[src/rtl/lagd_mem_bank_arbiter.sv]
// lagd_mem_bank_arbiter
// Shares one single-port SRAM bank between a narrow and a wide class of
// TCDM-style requesters. The narrow class normally wins. A wide requester
// that has stalled long enough takes priority. Within each class the
// requesters are served round-robin. A fixed-latency response pipe returns
// each read to the requester that issued it.
// Optional feature: define LAGD_MEM_ARB_PERF_CNT_EN to add a 32-bit counter
// of cycles with two or more active requests. The counter adds the ports
// perf_clr_i and perf_conflict_o.
module lagd_mem_bank_arbiter #(
    parameter int unsigned NumNarrowReq      = 2,
    parameter int unsigned NumWideReq        = 1,
    parameter int unsigned AddrWidth         = 11,
    parameter int unsigned DataWidth         = 64,
    parameter int unsigned BankAccessLatency = 1,
    parameter int unsigned WidePriorityWait  = 4,
    parameter int unsigned NwPorts           = (NumWideReq > 0) ? NumWideReq : 1
) (
    input  logic                                 clk_i,
    input  logic                                 rst_i,
    input  logic [NumNarrowReq-1:0]              n_req_i,
    input  logic [NumNarrowReq-1:0]              n_we_i,
    input  logic [NumNarrowReq*AddrWidth-1:0]    n_addr_i,
    input  logic [NumNarrowReq*DataWidth-1:0]    n_wdata_i,
    input  logic [NumNarrowReq*DataWidth/8-1:0]  n_be_i,
    output logic [NumNarrowReq-1:0]              n_gnt_o,
    output logic [NumNarrowReq-1:0]              n_rvalid_o,
    output logic [DataWidth-1:0]                 n_rdata_o,
    input  logic [NwPorts-1:0]                   w_req_i,
    input  logic [NwPorts-1:0]                   w_we_i,
    input  logic [NwPorts*AddrWidth-1:0]         w_addr_i,
    input  logic [NwPorts*DataWidth-1:0]         w_wdata_i,
    input  logic [NwPorts*DataWidth/8-1:0]       w_be_i,
    output logic [NwPorts-1:0]                   w_gnt_o,
    output logic [NwPorts-1:0]                   w_rvalid_o,
    output logic [DataWidth-1:0]                 w_rdata_o,
    output logic                                 bank_req_o,
    output logic                                 bank_we_o,
    output logic [AddrWidth-1:0]                 bank_addr_o,
    output logic [DataWidth-1:0]                 bank_wdata_o,
    output logic [DataWidth/8-1:0]               bank_be_o,
    input  logic [DataWidth-1:0]                 bank_rdata_i
`ifdef LAGD_MEM_ARB_PERF_CNT_EN
    ,
    input  logic                                 perf_clr_i,
    output logic [31:0]                          perf_conflict_o
`endif
);

    localparam int unsigned BeW    = DataWidth / 8;
    localparam int unsigned NIdxW  = (NumNarrowReq > 1) ? $clog2(NumNarrowReq) : 1;
    localparam int unsigned WIdxW  = (NwPorts > 1) ? $clog2(NwPorts) : 1;
    localparam int unsigned IdxW   = (NIdxW > WIdxW) ? NIdxW : WIdxW;
    localparam int unsigned CntW   = (WidePriorityWait > 0) ? $clog2(WidePriorityWait + 1) : 1;
    localparam bit          HasWide = (NumWideReq > 0);
    localparam bit          WaitEn  = (WidePriorityWait != 0);
    localparam logic [CntW-1:0]  WaitThr = CntW'(WidePriorityWait);
    localparam logic [NIdxW-1:0] NLast   = NIdxW'(NumNarrowReq - 1);
    localparam logic [WIdxW-1:0] WLast   = WIdxW'(NwPorts - 1);

    logic [NIdxW-1:0]   r_narrowPtr;
    logic [WIdxW-1:0]   r_widePtr;
    logic [CntW-1:0]    r_waitCnt;
    logic [BankAccessLatency-1:0] r_pipeValid;
    logic [BankAccessLatency-1:0] r_pipeWide;
    logic [IdxW-1:0]    r_pipeIdx [BankAccessLatency];

    logic [NwPorts-1:0] w_wReq;
    logic               w_anyN;
    logic               w_anyW;
    logic               w_nFound;
    logic               w_wFound;
    logic [NIdxW-1:0]   w_nWinner;
    logic [WIdxW-1:0]   w_wWinner;
    logic               w_wideWins;
    logic               w_narrowWins;
    logic               w_grantRead;
    logic [IdxW-1:0]    w_grantIdx;
    logic               w_outValid;
    logic               w_outWide;
    logic [IdxW-1:0]    w_outIdx;

    assign w_wReq       = HasWide ? w_req_i : '0;
    assign w_anyN       = |n_req_i;
    assign w_anyW       = |w_wReq;
    assign w_wideWins   = w_anyW && (!w_anyN || (WaitEn && (r_waitCnt >= WaitThr)));
    assign w_narrowWins = w_anyN && !w_wideWins;
    assign w_grantRead  = (w_narrowWins || w_wideWins) && !bank_we_o;
    assign w_grantIdx   = w_narrowWins ? IdxW'(w_nWinner) : IdxW'(w_wWinner);
    assign w_outValid   = r_pipeValid[BankAccessLatency-1];
    assign w_outWide    = r_pipeWide[BankAccessLatency-1];
    assign w_outIdx     = r_pipeIdx[BankAccessLatency-1];

    // Narrow round-robin search: first requester at or after the pointer wins
    always_comb begin
        w_nFound  = 1'b0;
        w_nWinner = '0;
        for (int i = 0; i < int'(NumNarrowReq); i++) begin
            int idx;
            idx = int'(r_narrowPtr) + i;
            if (idx >= int'(NumNarrowReq)) idx = idx - int'(NumNarrowReq);
            if (!w_nFound && n_req_i[idx[NIdxW-1:0]]) begin
                w_nFound  = 1'b1;
                w_nWinner = idx[NIdxW-1:0];
            end
        end
    end

    // Wide round-robin search, same scheme as the narrow class
    always_comb begin
        w_wFound  = 1'b0;
        w_wWinner = '0;
        for (int i = 0; i < int'(NwPorts); i++) begin
            int idx;
            idx = int'(r_widePtr) + i;
            if (idx >= int'(NwPorts)) idx = idx - int'(NwPorts);
            if (!w_wFound && w_wReq[idx[WIdxW-1:0]]) begin
                w_wFound  = 1'b1;
                w_wWinner = idx[WIdxW-1:0];
            end
        end
    end

    // Grant the winning requester and route its request onto the bank
    always_comb begin
        n_gnt_o      = '0;
        w_gnt_o      = '0;
        bank_req_o   = 1'b0;
        bank_we_o    = 1'b0;
        bank_addr_o  = '0;
        bank_wdata_o = '0;
        bank_be_o    = '0;
        if (w_narrowWins) begin
            n_gnt_o[w_nWinner] = 1'b1;
            bank_req_o   = 1'b1;
            bank_we_o    = n_we_i[w_nWinner];
            bank_addr_o  = n_addr_i[w_nWinner*AddrWidth +: AddrWidth];
            bank_wdata_o = n_wdata_i[w_nWinner*DataWidth +: DataWidth];
            bank_be_o    = n_be_i[w_nWinner*BeW +: BeW];
        end else if (w_wideWins) begin
            w_gnt_o[w_wWinner] = 1'b1;
            bank_req_o   = 1'b1;
            bank_we_o    = w_we_i[w_wWinner];
            bank_addr_o  = w_addr_i[w_wWinner*AddrWidth +: AddrWidth];
            bank_wdata_o = w_wdata_i[w_wWinner*DataWidth +: DataWidth];
            bank_be_o    = w_be_i[w_wWinner*BeW +: BeW];
        end
    end

    // Advance the pointer of the granted class past its winner
    always_ff @(posedge clk_i or posedge rst_i) begin
        if (rst_i) begin
            r_narrowPtr <= '0;
            r_widePtr   <= '0;
        end else if (w_narrowWins) begin
            r_narrowPtr <= (w_nWinner == NLast) ? '0 : w_nWinner + 1'b1;
        end else if (w_wideWins) begin
            r_widePtr   <= (w_wWinner == WLast) ? '0 : w_wWinner + 1'b1;
        end
    end

    // Count consecutive cycles a waiting wide request loses to narrow
    always_ff @(posedge clk_i or posedge rst_i) begin
        if (rst_i) begin
            r_waitCnt <= '0;
        end else if (!w_anyW || w_wideWins) begin
            r_waitCnt <= '0;
        end else if (w_narrowWins && (r_waitCnt != WaitThr)) begin
            r_waitCnt <= r_waitCnt + 1'b1;
        end
    end

    // Shift read tags down the pipe so responses match the bank latency
    always_ff @(posedge clk_i or posedge rst_i) begin
        if (rst_i) begin
            r_pipeValid <= '0;
            r_pipeWide  <= '0;
            for (int s = 0; s < int'(BankAccessLatency); s++) r_pipeIdx[s] <= '0;
        end else begin
            r_pipeValid[0] <= w_grantRead;
            r_pipeWide[0]  <= w_wideWins;
            r_pipeIdx[0]   <= w_grantIdx;
            for (int s = 1; s < int'(BankAccessLatency); s++) begin
                r_pipeValid[s] <= r_pipeValid[s-1];
                r_pipeWide[s]  <= r_pipeWide[s-1];
                r_pipeIdx[s]   <= r_pipeIdx[s-1];
            end
        end
    end

    // Steer the bank read data back to the class and requester that asked
    always_comb begin
        n_rvalid_o = '0;
        w_rvalid_o = '0;
        n_rdata_o  = '0;
        w_rdata_o  = '0;
        if (w_outValid) begin
            if (w_outWide) begin
                w_rvalid_o[w_outIdx[WIdxW-1:0]] = 1'b1;
                w_rdata_o = bank_rdata_i;
            end else begin
                n_rvalid_o[w_outIdx[NIdxW-1:0]] = 1'b1;
                n_rdata_o = bank_rdata_i;
            end
        end
    end

`ifdef LAGD_MEM_ARB_PERF_CNT_EN
    logic [31:0] r_perfCnt;
    logic        w_conflict;

    // Flag cycles where two or more requesters compete for the bank
    always_comb begin
        int active;
        active = 0;
        for (int i = 0; i < int'(NumNarrowReq); i++) active = active + int'(n_req_i[i]);
        for (int i = 0; i < int'(NwPorts); i++) active = active + int'(w_wReq[i]);
        w_conflict = (active >= 2);
    end

    // Wrapping conflict counter; a clear request takes precedence
    always_ff @(posedge clk_i or posedge rst_i) begin
        if (rst_i) begin
            r_perfCnt <= '0;
        end else if (perf_clr_i) begin
            r_perfCnt <= '0;
        end else if (w_conflict) begin
            r_perfCnt <= r_perfCnt + 32'd1;
        end
    end

    assign perf_conflict_o = r_perfCnt;
`endif

endmodule

[config.mk]
export PLATFORM = asap7
export DESIGN_NAME = lagd_mem_bank_arbiter
export DESIGN_NICKNAME = d
export VERILOG_FILES = /design/src/rtl/lagd_mem_bank_arbiter.sv
export SDC_FILE = /design/constraint.sdc
export NUM_CORES = 1
export LEC_CHECK = 0
export ABC_AREA = 1
export BUFFER_PORTS_ARGS = -buffer_cell BUFx2_ASAP7_75t_R
export CELL_PAD_IN_SITES_DETAIL_PLACEMENT = 0
export CELL_PAD_IN_SITES_GLOBAL_PLACEMENT = 1
export CORE_AREA = 0.5 0.5 17.9 18.1
export CORNER = WC
export DETAILED_ROUTE_END_ITERATION = 16
export DIE_AREA = 0 0 18.4 18.6
export MAX_ROUTING_LAYER = M5
export PLACE_DENSITY_LB_ADDON = 0.1
export REMOVE_ABC_BUFFERS = 1
export SKIP_CTS_REPAIR_TIMING = 1
export SYNTH_ARGS = -nofsm -noshare
export SYNTH_HDL_FRONTEND = slang
export SYNTH_SLANG_ARGS = --single-unit
[constraint.sdc]
# times in ps, capacitances in fF
create_clock -name clk_i -period 1032 [get_ports clk_i]
set_input_delay 206.4 -clock clk_i [delete_from_list [all_inputs] [get_ports clk_i]]
set_output_delay 206.4 -clock clk_i [all_outputs]
set_load 2 [all_outputs]
==> results of run 1 <==
==> layout make-up <==
type                            instances  area [um2]  share of cell area
Tap cell                              130       3.791             0.03592
Sequential cell                         7       2.654             0.02515
Multi-Input combinational cell        569       56.60              0.5363
Tie cell                                7      0.3062            0.002901
Clock buffer                            4      0.5103            0.004836
Inverter                               16      0.8894            0.008428
Timing Repair Buffer                  553       40.78              0.3864
==> where the power goes <==
part / switching, mW / total (mW) / internal [mW]
combinational: 0.0505 / 0.100 / 0.0484
clock: 0.00244 / 0.00966 / 0.00721
sequential: 0.000440 / 0.00554 / 0.00508
total: 0.0533 / 0.115 / 0.0607
==> cells in the mapped netlist <==
cell type | number | area share
TIEHIx1 | 1 | 0.00065
OR2x2 | 1 | 0.0013
NAND3x1 | 1 | 0.0024
BUFx2 | 50 | 0.054
INVx1 | 13 | 0.0084
AND2x2 | 87 | 0.11
INVx2 | 3 | 0.0026
NOR3x1 | 1 | 0.0024
AND3x1 | 217 | 0.28
OAI21x1 | 86 | 0.15
BUFx12f | 8 | 0.031
NAND2x2 | 71 | 0.15
NAND2x1 | 100 | 0.13
BUFx3 | 9 | 0.012
NOR2x1 | 3 | 0.0039
BUFx4f | 6 | 0.010
AO21x1 | 1 | 0.0013
DFFASRHQNx1 | 7 | 0.039
AOI21x1 | 1 | 0.0017
BUFx6f | 1 | 0.0022
==> critical path, cell delays in order <==
cell and delay, ps:
BUFx3 52, INVx2 35, NAND2x2 24, OAI21x1 39, INVx5 74, BUFx5 90
OAI21x1 33, NAND2x2 19, BUFx2 34
==> metrics by stage <==
stage	power (mW)	setup WS (ps)	util	instances
after global routing	0.1207	150.1	0.3469	1286
after global placement	0.1071	185.9	0.3452	1282
after detailed placement	0.1064	181.6	0.3452	1282
after floorplan	0.07084	-280.7	-	599
after CTS	0.1163	181.3	0.3469	1286
final	0.1153	180.0	0.3469	1286
==> path summary, 6_finish.rpt <==
| path | start | endpoint | slack, ps | cells past startpoint |
|---|---|---|---|---|
| max | n_req_i[1] | bank_wdata_o[26] | 180 | 9 |
| min | r_waitCnt[1] | r_waitCnt[1] | 108 | 2 |
| max reg2reg | r_narrowPtr | r_narrowPtr | 682 | 5 |
| min reg2reg | r_waitCnt[1] | r_waitCnt[1] | 108 | 2 |
| max in group asynchronous | rst_i | r_pipeValid | 853 | 2 |
| min in group asynchronous | rst_i | r_narrowPtr | 155 | 2 |
==> metal layers <==
metal / wire length, um / part of all wire / GRT usage
M2: 879 / 0.31 / 0.1695
M7: 0 / 0 / -
M4: 492 / 0.17 / 0.07567
M3: 1166 / 0.41 / 0.1726
M5: 283 / 0.10 / 0.05328
M6: 0 / 0 / -
==> registers in the layout (all words and copies together), names as in the netlist <==
signal,cells
r_narrowPtr,1
r_pipeIdx,1
r_pipeValid,1
r_pipeWide,1
r_waitCnt,3
==> cell families after synthesis <==
kind of cell | count (synthesis) | synth area share
other | 1 | 0.0006488
buffers and inverters | 90 | 0.1205
DFF | 7 | 0.03936
AOI/OAI and AO/OA | 88 | 0.1518
and+or+nand+nor | 481 | 0.6877
==> cell usage in the layout (no fill, tap or decap) <==
| cell | n |
|---|---|
| BUFx6f | 3 |
| NAND3x1 | 1 |
| DFFASRHQNx1 | 7 |
| NAND2x1 | 100 |
| BUFx2 | 541 |
| BUFx3 | 5 |
| OR2x2 | 1 |
| BUFx5 | 4 |
| INVx5 | 1 |
| INVx3 | 1 |
| OAI21x1 | 86 |
| NOR3x1 | 1 |
| AO21x1 | 1 |
| INVx2 | 1 |
| AND3x1 | 217 |
| INVx1 | 11 |
| NAND2x2 | 71 |
| AND2x2 | 87 |
| TIEHIx1 | 7 |
| NOR2x1 | 3 |
| AOI21x1 | 1 |
| BUFx4 | 3 |
| BUFx10 | 1 |
| INVx4 | 2 |
==> impl_metrics.csv, run 1 <==
group,metric,value,unit
synth,ys_types,20,
clock_network,clk_latency,67,ps
synth,synth.yosys.seq_area_share,0.03936,
drt,drtAntennaViolNets,0,
clock_network,numClockSinks,7,
clock_network,clock_path_buffers,2,
drt,drc,0,
cells_and_area,finalInstanceArea,105.5,um2
clock_network,htreeDepth,1,
drt,vias,7919,
critical_path,critPathKind,"in2out",
die,num_rows,65,
cells_and_area,num-fill-cells,1744,
global_route,grt_pass1_vias,7686,
die,coreArea,304.2,um2
pwr,leakage,1307,nW
timing,fin_tns_setup,0,ps
timing,setup_violations,0,
timing,holdWs,107.7,ps
place,post_dp_cell_area,105.0,um2
global_route,grt_usage,0.1233,
drt,drt_iter0_markers,156,
pwr,peakVddDrop,365.6,uV
place,hpwl,2.354,mm
synth,synth.avg_cell_area,0.1011,um2
clock_network,path_clk_slew,20,ps
timing,period_minus_slack,852.0,ps
timing,hold_viol_final,0,
run_status,violations,"max-slew violations",
timing,skew,2.513,ps
global_route,grt_overflow,0,
critical_path,crit_arrival,646,ps
timing,slew_headroom,-0.01546,
drt,vias_per_cell,6.158,
timing,rsz0062_at_grt,"no",
drt,wl_per_cell,2.194,um
place,numPortBuffers,539,
synth,syn-cell-area,67.42,um2
place,gp_congestion,0.6673,
timing,period_share,0.8256,
timing,fmax,1174,MHz
drt,first_pass_iters,4,
cells_and_area,syn2layout_area_growth,56.53,%
run_status,status,"complete, but fails checks",
clock_network,ctsRootBufferMaster,"BUFx4",
cells_and_area,finalNetCount,1478,
critical_path,worstPathMaxFanout,36,
cells_and_area,antennaDiodeCount,0,
timing,slew_violations,20,
critical_path,crit_path_end_kind,"output pin",
drt,wirelength,2.821,mm
die,fp.dieH,18.60,um
clock_network,cts-buffers-inserted,3,
die,die_w,18.40,um
die,dieArea,342.2,um2
clock_network,cts_tree,"done",
synth,synthCells,667,
critical_path,worstSetupStartpointType,"primary input",
worst_hold_path,hold_path_class,"reg2reg",
critical_path,crit_required,826,ps
pwr,p_per_area,1093,nW/um2
timing,tightestPinTransition,324.9,ps
run,drv_cap,0,
die,start_util,0.2216,
die,io_pins,540,
synth,synth_seq_cells,7,
global_route,grt_pass1_wl,4.136,mm
cells_and_area,final_layout_size_suffix_gt1_frac,0.6237,
global_route,grt_max_degree,101,
synth,yosysWarnings,1,
Power figures use the tool's default switching activity.
==> run 2: changes to the inputs <==
--- a/config.mk
+++ b/config.mk
@@ -9,10 +9,10 @@
 export BUFFER_PORTS_ARGS = -buffer_cell BUFx2_ASAP7_75t_R
 export CELL_PAD_IN_SITES_DETAIL_PLACEMENT = 0
 export CELL_PAD_IN_SITES_GLOBAL_PLACEMENT = 1
-export CORE_AREA = 0.5 0.5 17.9 18.1
+export CORE_AREA = 0.5 0.5 18.1 18.3
 export CORNER = WC
 export DETAILED_ROUTE_END_ITERATION = 16
-export DIE_AREA = 0 0 18.4 18.6
+export DIE_AREA = 0 0 18.6 18.8
 export MAX_ROUTING_LAYER = M5
 export PLACE_DENSITY_LB_ADDON = 0.1
 export REMOVE_ABC_BUFFERS = 1
==> constraint.sdc (replaced) <==
# times in ps, capacitances in fF
create_clock -name clk_i -period 840 [get_ports clk_i]
set_input_delay 168 -clock clk_i [delete_from_list [all_inputs] [get_ports clk_i]]
set_output_delay 168 -clock clk_i [all_outputs]
set_load 2 [all_outputs]
==> impl_metrics.csv, run 2 (synthesis gave the netlist of run 1 again) <==
group,metric,value,unit
timing,setup_violations,0,
global_route,grt_usage,0.1244,
timing,hold_viol_final,0,
drt,wl_per_cell,2.278,um
pwr,seq_power_share,0.049,
die,io_pins,540,
critical_path,crit_arrival,563,ps
critical_path,crit_required,672,ps
drt,vias,7947,
pwr,p_sw_frac,0.4735,
drt,drt_iter0_markers,131,
cells_and_area,final_layout_size_suffix_gt1_frac,0.6250,
clock_network,clk_latency,65,ps
cells_and_area,finalInstanceArea,105.7,um2
cells_and_area,finalNetCount,1482,
pwr,totalPowerFinal,138.5,uW
drt,wirelength,2.938,mm
drt,drtAntennaViolNets,0,
clock_network,clock_path_buffers,2,
clock_network,htreeDepth,1,
pwr,leakage,1311,nW
clock_network,ctsRootBufferMaster,"BUFx4",
die,num_rows,65,
pwr,switching_power,65.60,uW
cells_and_area,finalNonFillerCells,1290,
run_status,violations,"max-slew violations",
critical_path,crit_path_end_kind,"output pin",
clock_network,cts_tree,"done",
global_route,grt_pass1_vias,7747,
timing,slew_violations,24,
drt,first_pass_iters,4,
die,die_w,18.60,um
timing,slew_headroom,-0.03192,
timing,rsz0062_at_grt,"no",
place,post_dp_cell_area,105.3,um2
timing,skew,1.574,ps
drt,vias_per_cell,6.160,
pwr,p_per_area,1311,nW/um2
timing,tightestPinTransition,330.2,ps
pwr,p_comb_frac,0.889,
timing,holdWs,106.2,ps
cells_and_area,regMostFlops,"r_waitCnt",
clock_network,cts-buffers-inserted,3,
cells_and_area,largest_reg_flops,3,
timing,period_minus_slack,731.3,ps
die,fp.dieH,18.80,um
pwr,power_frac_clock,0.062,
clock_network,path_clk_slew,18,ps
critical_path,worstPathMaxFanout,84,
cells_and_area,antennaDiodeCount,0,
global_route,grt_pass1_wl,4.191,mm
die,coreArea,308.0,um2
drt,drc,0,
cells_and_area,final_common_cell,"BUFx2",
run_status,status,"complete, but fails checks",
cells_and_area,syn2layout_area_growth,56.77,%
clock_network,numClockSinks,7,
die,dieArea,349.7,um2
place,gp_congestion,0.6608,
place,numPortBuffers,539,
critical_path,worstSetupStartpointType,"primary input",
worst_hold_path,hold_path_class,"reg2reg",
critical_path,r2r_slack,505,ps
timing,period_share,0.8706,
die,start_util,0.2189,
pwr,peakVddDrop,381.4,uV
run,drv_cap,0,
global_route,grt_max_degree,94,
pwr,internal_power,71.63,uW
place,placed_cells,1286,
place,hpwl,2.442,mm
global_route,grt_overflow,0,
cells_and_area,num-fill-cells,1755,
cells_and_area,final_cell_mix,"BUFx2 (546), AND3x1 (217), NAND2x1 (100)",
critical_path,critPathKind,"in2out",
timing,fmax,1367,MHz
## run 2: changes by cell type in the layout (fill, tap and decap cells not counted), sizes merged
| cell | previous run | this run |
|---|---|---|
| BUF | 557 | 561 |
## run 2: worst max-delay path, stage by stage
cell     delay (ps)
BUFx2            32
NAND2x1          25
BUFx5            84
AND3x1           88
OAI21x1          23
NAND2x2          23
BUFx2            34
## run 2: cell type report
| class | instances | area (um2) | share of cell area |
|---|---|---|---|
| Inverter | 16 | 0.8894 | 0.008415 |
| Tie cell | 7 | 0.3062 | 0.002897 |
| Multi-Input combinational cell | 569 | 56.60 | 0.5355 |
| Sequential cell | 7 | 2.654 | 0.02511 |
| Timing Repair Buffer | 557 | 41.07 | 0.3886 |
| Tap cell | 130 | 3.791 | 0.03587 |
| Clock buffer | 4 | 0.3791 | 0.003587 |
## run 2: worst paths after layout
kind / start / endpoint / depth (start not counted)
min reg2reg: r_waitCnt[1] / r_waitCnt[1] / 2
max reg2reg: r_narrowPtr / r_pipeValid / 5
min in group asynchronous: rst_i / r_pipeIdx / 2
min: r_waitCnt[1] / r_waitCnt[1] / 2
max: n_req_i[0] / bank_addr_o[1] / 7
max in group asynchronous: rst_i / r_waitCnt[0] / 2
## run 2: power groups by stage
stage / clock network (mW) / registers [mW] / logic, mW
global placement: 0 / 0.00691 / 0.125
global route: 0.00896 / 0.00683 / 0.129
detailed placement: 0 / 0.00690 / 0.124
finish: 0.00857 / 0.00680 / 0.123
CTS: 0.00868 / 0.00680 / 0.124
floorplan: 0 / 0.00738 / 0.0795
## run 2: metrics by stage
stage / util / setup WS [ps] / setup TNS, ps
2_1_floorplan: - / -395.9 / -41570
3_3_place_gp: 0.3419 / 144.2 / 0
3_5_place_dp: 0.3419 / 140.3 / 0
4_1_cts: 0.3431 / 140.0 / 0
5_1_grt: 0.3431 / 108.6 / 0
6_report: 0.3431 / 108.7 / 0
## run 2: routing by layer
metal,part of all wire,routed length (um),track usage
M2,0.32,936,0.1812
M3,0.40,1164,0.1675
M4,0.18,521,0.06992
M5,0.11,316,0.05842
M6,0,0,-
M7,0,0,-
